--- src/rtl/gray_seq_decoder.sv ---
// gray_seq_decoder: Gray-code sample tracker with direction, step-error and relock FSM.
// Ports: clk/rst_n (async active-low), EN enable, Din Gray sample, din_valid strobe,
// clr sync clear; Dout binary value, valid result pulse, dir last step direction,
// step_err non-adjacency pulse, err_cnt saturating error count, locked (state TRACK).
module gray_seq_decoder #(
  parameter int RELOCK = 2
) (
  input  logic       clk,
  input  logic       rst_n,
  input  logic       EN,
  input  logic [3:0] Din,
  input  logic       din_valid,
  input  logic       clr,
  output logic [3:0] Dout,
  output logic       valid,
  output logic       dir,
  output logic       step_err,
  output logic [3:0] err_cnt,
  output logic       locked
);
  typedef enum logic [1:0] {IDLE, TRACK, FAULT} state_t;
  state_t     state_q, state_d;
  logic [3:0] prev_q, prev_d, dout_q, dout_d, err_cnt_q, err_cnt_d;
  logic [2:0] relock_q, relock_d;
  logic       valid_q, valid_d, dir_q, dir_d, step_err_q, step_err_d;
  logic [3:0] bin, diff;
  logic       acc, adj, jump, up;
  always_ff @(posedge clk or negedge rst_n) begin
    if (!rst_n) begin
      state_q    <= IDLE;
      prev_q     <= 4'd0;
      relock_q   <= 3'd0;
      dout_q     <= 4'd0;
      valid_q    <= 1'b0;
      dir_q      <= 1'b0;
      step_err_q <= 1'b0;
      err_cnt_q  <= 4'd0;
    end else begin
      state_q    <= state_d;
      prev_q     <= prev_d;
      relock_q   <= relock_d;
      dout_q     <= dout_d;
      valid_q    <= valid_d;
      dir_q      <= dir_d;
      step_err_q <= step_err_d;
      err_cnt_q  <= err_cnt_d;
    end
  end
  always_comb begin
    bin  = {Din[3], ^Din[3:2], ^Din[3:1], ^Din};
    diff = Din ^ prev_q;
    adj  = $onehot(diff);
    jump = (diff != 4'd0) && !adj;
    // Dout always holds the binary of the previous accepted sample, so it serves as the reference
    up   = bin == 4'(dout_q + 4'd1);
    acc  = EN && din_valid && !clr;
    state_d    = state_q;
    prev_d     = prev_q;
    relock_d   = relock_q;
    dout_d     = dout_q;
    valid_d    = 1'b0;
    dir_d      = dir_q;
    step_err_d = 1'b0;
    err_cnt_d  = err_cnt_q;
    if (clr) begin
      state_d   = IDLE;
      err_cnt_d = 4'd0;
      relock_d  = 3'd0;
    end else if (acc) begin
      dout_d  = bin;
      prev_d  = Din;
      valid_d = 1'b1;
      if (state_q == IDLE) begin
        state_d = TRACK;
      end else if (adj) begin
        dir_d = up;
        if (state_q == FAULT) begin
          relock_d = (int'(relock_q) + 1 >= RELOCK) ? 3'd0 : relock_q + 3'd1;
          state_d  = (int'(relock_q) + 1 >= RELOCK) ? TRACK : FAULT;
        end
      end else if (jump) begin
        step_err_d = 1'b1;
        err_cnt_d  = (err_cnt_q == 4'd15) ? 4'd15 : err_cnt_q + 4'd1;
        relock_d   = 3'd0;
        state_d    = FAULT;
      end
    end
  end
  always_comb begin
    Dout     = dout_q;
    valid    = valid_q;
    dir      = dir_q;
    step_err = step_err_q;
    err_cnt  = err_cnt_q;
    locked   = state_q == TRACK;
  end
endmodule

--- config.mk ---
export PLATFORM = asap7
export DESIGN_NAME = gray_seq_decoder
export DESIGN_NICKNAME = d
export VERILOG_FILES = /design/src/rtl/gray_seq_decoder.sv
export SDC_FILE = /design/constraint.sdc
export NUM_CORES = 1
export LEC_CHECK = 0
export BUFFER_PORTS_ARGS = -buffer_cell BUFx2_ASAP7_75t_R
export CORE_ASPECT_RATIO = 1.2
export CORE_MARGIN = 1.5
export CORE_UTILIZATION = 40
export CORNER = TC
export CTS_CLUSTER_SIZE = 12
export DETAILED_ROUTE_END_ITERATION = 6
export PLACE_DENSITY_LB_ADDON = 0.3
export SYNTH_ARGS = -nofsm -noshare
export SYNTH_HDL_FRONTEND = slang
export SYNTH_SLANG_ARGS = --single-unit
--- constraint.sdc ---
# times in ps, capacitances in fF
create_clock -name clk -period 230 [get_ports clk]
set_input_delay 46 -clock clk [delete_from_list [all_inputs] [get_ports clk]]
set_output_delay 46 -clock clk [all_outputs]
set_load 5 [all_outputs]
==> impl_metrics.env <==
export IMPL_core_rowCount=27
export IMPL_r2r_end="dir"
export IMPL_port_buffers=20
export IMPL_synth_xor_area_share_pct=10.88
export IMPL_wl_m2_um=126
export IMPL_initial_core_util_pct=40.90
export IMPL_swShare_pct=41.11
export IMPL_gp_congestion=0.5004
export IMPL_coreArea_sq_um=44.88
export IMPL_path_clk_slew_ps=31
export IMPL_postCtsHoldBufs=0
export IMPL_synth_compound_area_share_pct=25.18
export IMPL_yosys_area_top_type="DFFASRHQNx1"
export IMPL_cts_buffers=3
export IMPL_synth_comb_area_leader="compound AO/OA/AOI/OAI gates"
export IMPL_postSynth_asyncResetShare_pct=100.0
export IMPL_p_int_mw=0.1677
export IMPL_fin_skew_ps=3.659
export IMPL_drc=0
export IMPL_fin_nets=202
export IMPL_final_cell_mix="BUFx3, BUFx2, DFFASRHQNx1, TIEHIx1, INVx1"
export IMPL_vdd_drop_max_uv=2340
export IMPL_drt_initial_drc_count=25
export IMPL_grtUsagem2_pct=9.101
export IMPL_synth_seq_area_share_pct=35.11
export IMPL_grt_max_degree=18
export IMPL_clock_latency_ps=45
export IMPL_r2r_cells=5
export IMPL_hold_violations=0
export IMPL_reg2reg_from="prev_q[3]"
export IMPL_firstDrtPassIters=4
export IMPL_worstSetupPathType="flip-flop to flip-flop"
export IMPL_dp_hpwl_um=284.4
export IMPL_synth_area_sq_um=18.36
export IMPL_track_usage_pct=4.702
export IMPL_required_ps=260
export IMPL_postSynthAreaPerCell_sq_um=0.1360
export IMPL_grt_overflow_total=0
export IMPL_grt_busiest_layer="M3"
export IMPL_crit_path_end_kind="flip-flop"
export IMPL_total_power_mw=0.2848
export IMPL_cts_root_buffer="BUFx2"
export IMPL_synth_top_cell_area_share_pct=35.11
export IMPL_avgViaCountPerCell=5.557
export IMPL_fin_crit_ps=252.6
export IMPL_grt_util_m3_pct=10.59
export IMPL_final_common_cell="BUFx3"
export IMPL_pre_cts_ws_ps=-22.76
export IMPL_ff2ff_setup_slack_ps=-23
export IMPL_rsz0062_at_grt="yes"
export IMPL_m4_usage_pct=1.376
export IMPL_wl_m4_um=24
export IMPL_cp_data_arrival_time_ps=282
export IMPL_start_kind="flip-flop"
export IMPL_die_height_um=10.42
export IMPL_clock_sinks=17
export IMPL_die_w_um=9.184
export IMPL_vias=1367
export IMPL_nFillCells=250
export IMPL_multi_input_area_sq_um=10.19
export IMPL_ys_flop_type="DFFASRHQNx1"
export IMPL_p_switching_mw=0.1171
export IMPL_pwr_share_comb_pct=53.4
export IMPL_synth_cell_types=33
export IMPL_hold_path_class="input port to asynchronous set/reset pin"
export IMPL_area_growth_synth_to_final_pct=29.87
export IMPL_setup_viol=9
export IMPL_tritoncts="built"
export IMPL_max_freq_mhz=3958
export IMPL_pin_count=21
export IMPL_grt_pass1_vias=1359
export IMPL_cts_max_path_buffers=2
export IMPL_ff_latch_area_sq_um=6.444
export IMPL_fin_tns_setup_ps=-144.6
export IMPL_cp_max_fo=5
export IMPL_powerDensity_nw_per_um2=11950
export IMPL_fin_crit_sh_pct=109.8
export IMPL_drive_above_1_share_pct=41.15
export IMPL_synthTopCellsByArea="DFFASRHQNx1, AO21x1, XNOR2x1"
export IMPL_seqPwrFrac_pct=30.4
export IMPL_synth_simple_area_share_pct=19.46
export IMPL_drt_total_wl_um=350
export IMPL_dieArea_sq_um=95.71
export IMPL_ys_warn_count=1
export IMPL_synthAdderAreaFrac_pct=0
export IMPL_violations="setup timing"
export IMPL_cap_viol_max_count=0
export IMPL_p_clk_share_pct=16.2
export IMPL_m3_length_um=188
export IMPL_power_leakage_nw=17.06
export IMPL_worst_slack_ps=-22.64
export IMPL_ant_nets=0
export IMPL_status="finished with violations"
export IMPL_synth_cells=135
export IMPL_grt_pass1_wl_um=607
export IMPL_worst_pin_slew_ps=76.06
export IMPL_slew_violations=0
export IMPL_slew_headroom_pct=76.23
export IMPL_ys_ff_latch=17
export IMPL_wl_per_cell_um=1.423
export IMPL_htreeDepth=1
export IMPL_diodes=0
[worst max-delay path by stage]
stage,startpoint,endpoint
after floorplan,prev_q[3],relock_q[0]
after global placement,Din[0],relock_q[0]
after detailed placement,Din[0],relock_q[0]
after CTS,prev_q[3],dir
after global routing,prev_q[3],dir
final,prev_q[3],dir
[worst max-delay path, cell delays in order, from the launching register on]
cell         delay (ps)
DFFASRHQNx1          81
XOR2x2               37
OA211x2              37
OA211x2              40
AOI21x1              15
AO31x2               26
[what timing repair did]
| action | 4_1_cts | 5_1_grt |
|---|---|---|
| setup endpoints to repair | 12 | 11 |
| gates cloned | 0 | 0 |
| hold endpoints to repair | 0 | 0 |
| pin swaps | 5 | 1 |
| setup buffers | 7 | 1 |
| gates resized for setup | 2 | 2 |
[area by class of cell]
type | instances | area share (%)
flip-flops and latches | 17 | 27.03
repair buffers | 46 | 15.78
inverters | 18 | 3.486
tie cells | 17 | 3.119
well taps | 54 | 6.606
clock buffers | 4 | 1.223
multi-input cells | 90 | 42.75
[cells in the mapped netlist (3+ instances only)]
master / count
BUFx2: 4
OA21x2: 7
AND4x1: 3
AOI211x1: 4
OA211x2: 3
XNOR2x1: 5
AND3x1: 4
XNOR2x2: 3
AO21x1: 14
AOI21x1: 4
NOR2x1: 8
DFFASRHQNx1: 17
INVx1: 17
NAND2x1: 8
XOR2x2: 4
AND2x2: 6
[layer usage]
metal	vias up	share of wire, %
M7	-	0
M6	0	0
M5	0	2.9
M4	13	6.9
M3	64	54
M2	747	36
M1	543	-
[stage by stage]
stage	hold slack [ps]	instance area, sq um	std cells	util (%)
floorplan	24.84	19.06	151	-
global placement	59.20	22.79	234	50.78
detailed placement	58.91	22.79	234	50.78
CTS	4.447	23.72	245	52.86
global route	4.369	23.84	246	53.12
finish	3.199	23.84	246	53.12
[cell families (layout without fill, tap and decap cells)]
group                     after synthesis  in the layout
AOI/OAI and AO/OA                      40             40
and+or+nand+nor                        38             38
buffers and inverters                  27             68
DFF                                    17             17
xor gates and xnor gates               12             12
other                                   1             17
[power by group through the flow]
stage	Sequential, mW	Combinational, mW	Clock (mW)
after global routing	0.0873	0.159	0.0491
after global placement	0.0895	0.140	0
after detailed placement	0.0896	0.141	0
after floorplan	0.0880	0.113	0
final	0.0867	0.152	0.0460
after CTS	0.0866	0.151	0.0466
[registers in the layout, indices dropped and copies added, names as in the netlist]
signal / count
relock_q: 1
state_q: 2
step_err: 1
dir: 1
Dout: 3
prev_q: 4
err_cnt: 4
valid: 1
Note: power is estimated with default switching activity, not from simulation.
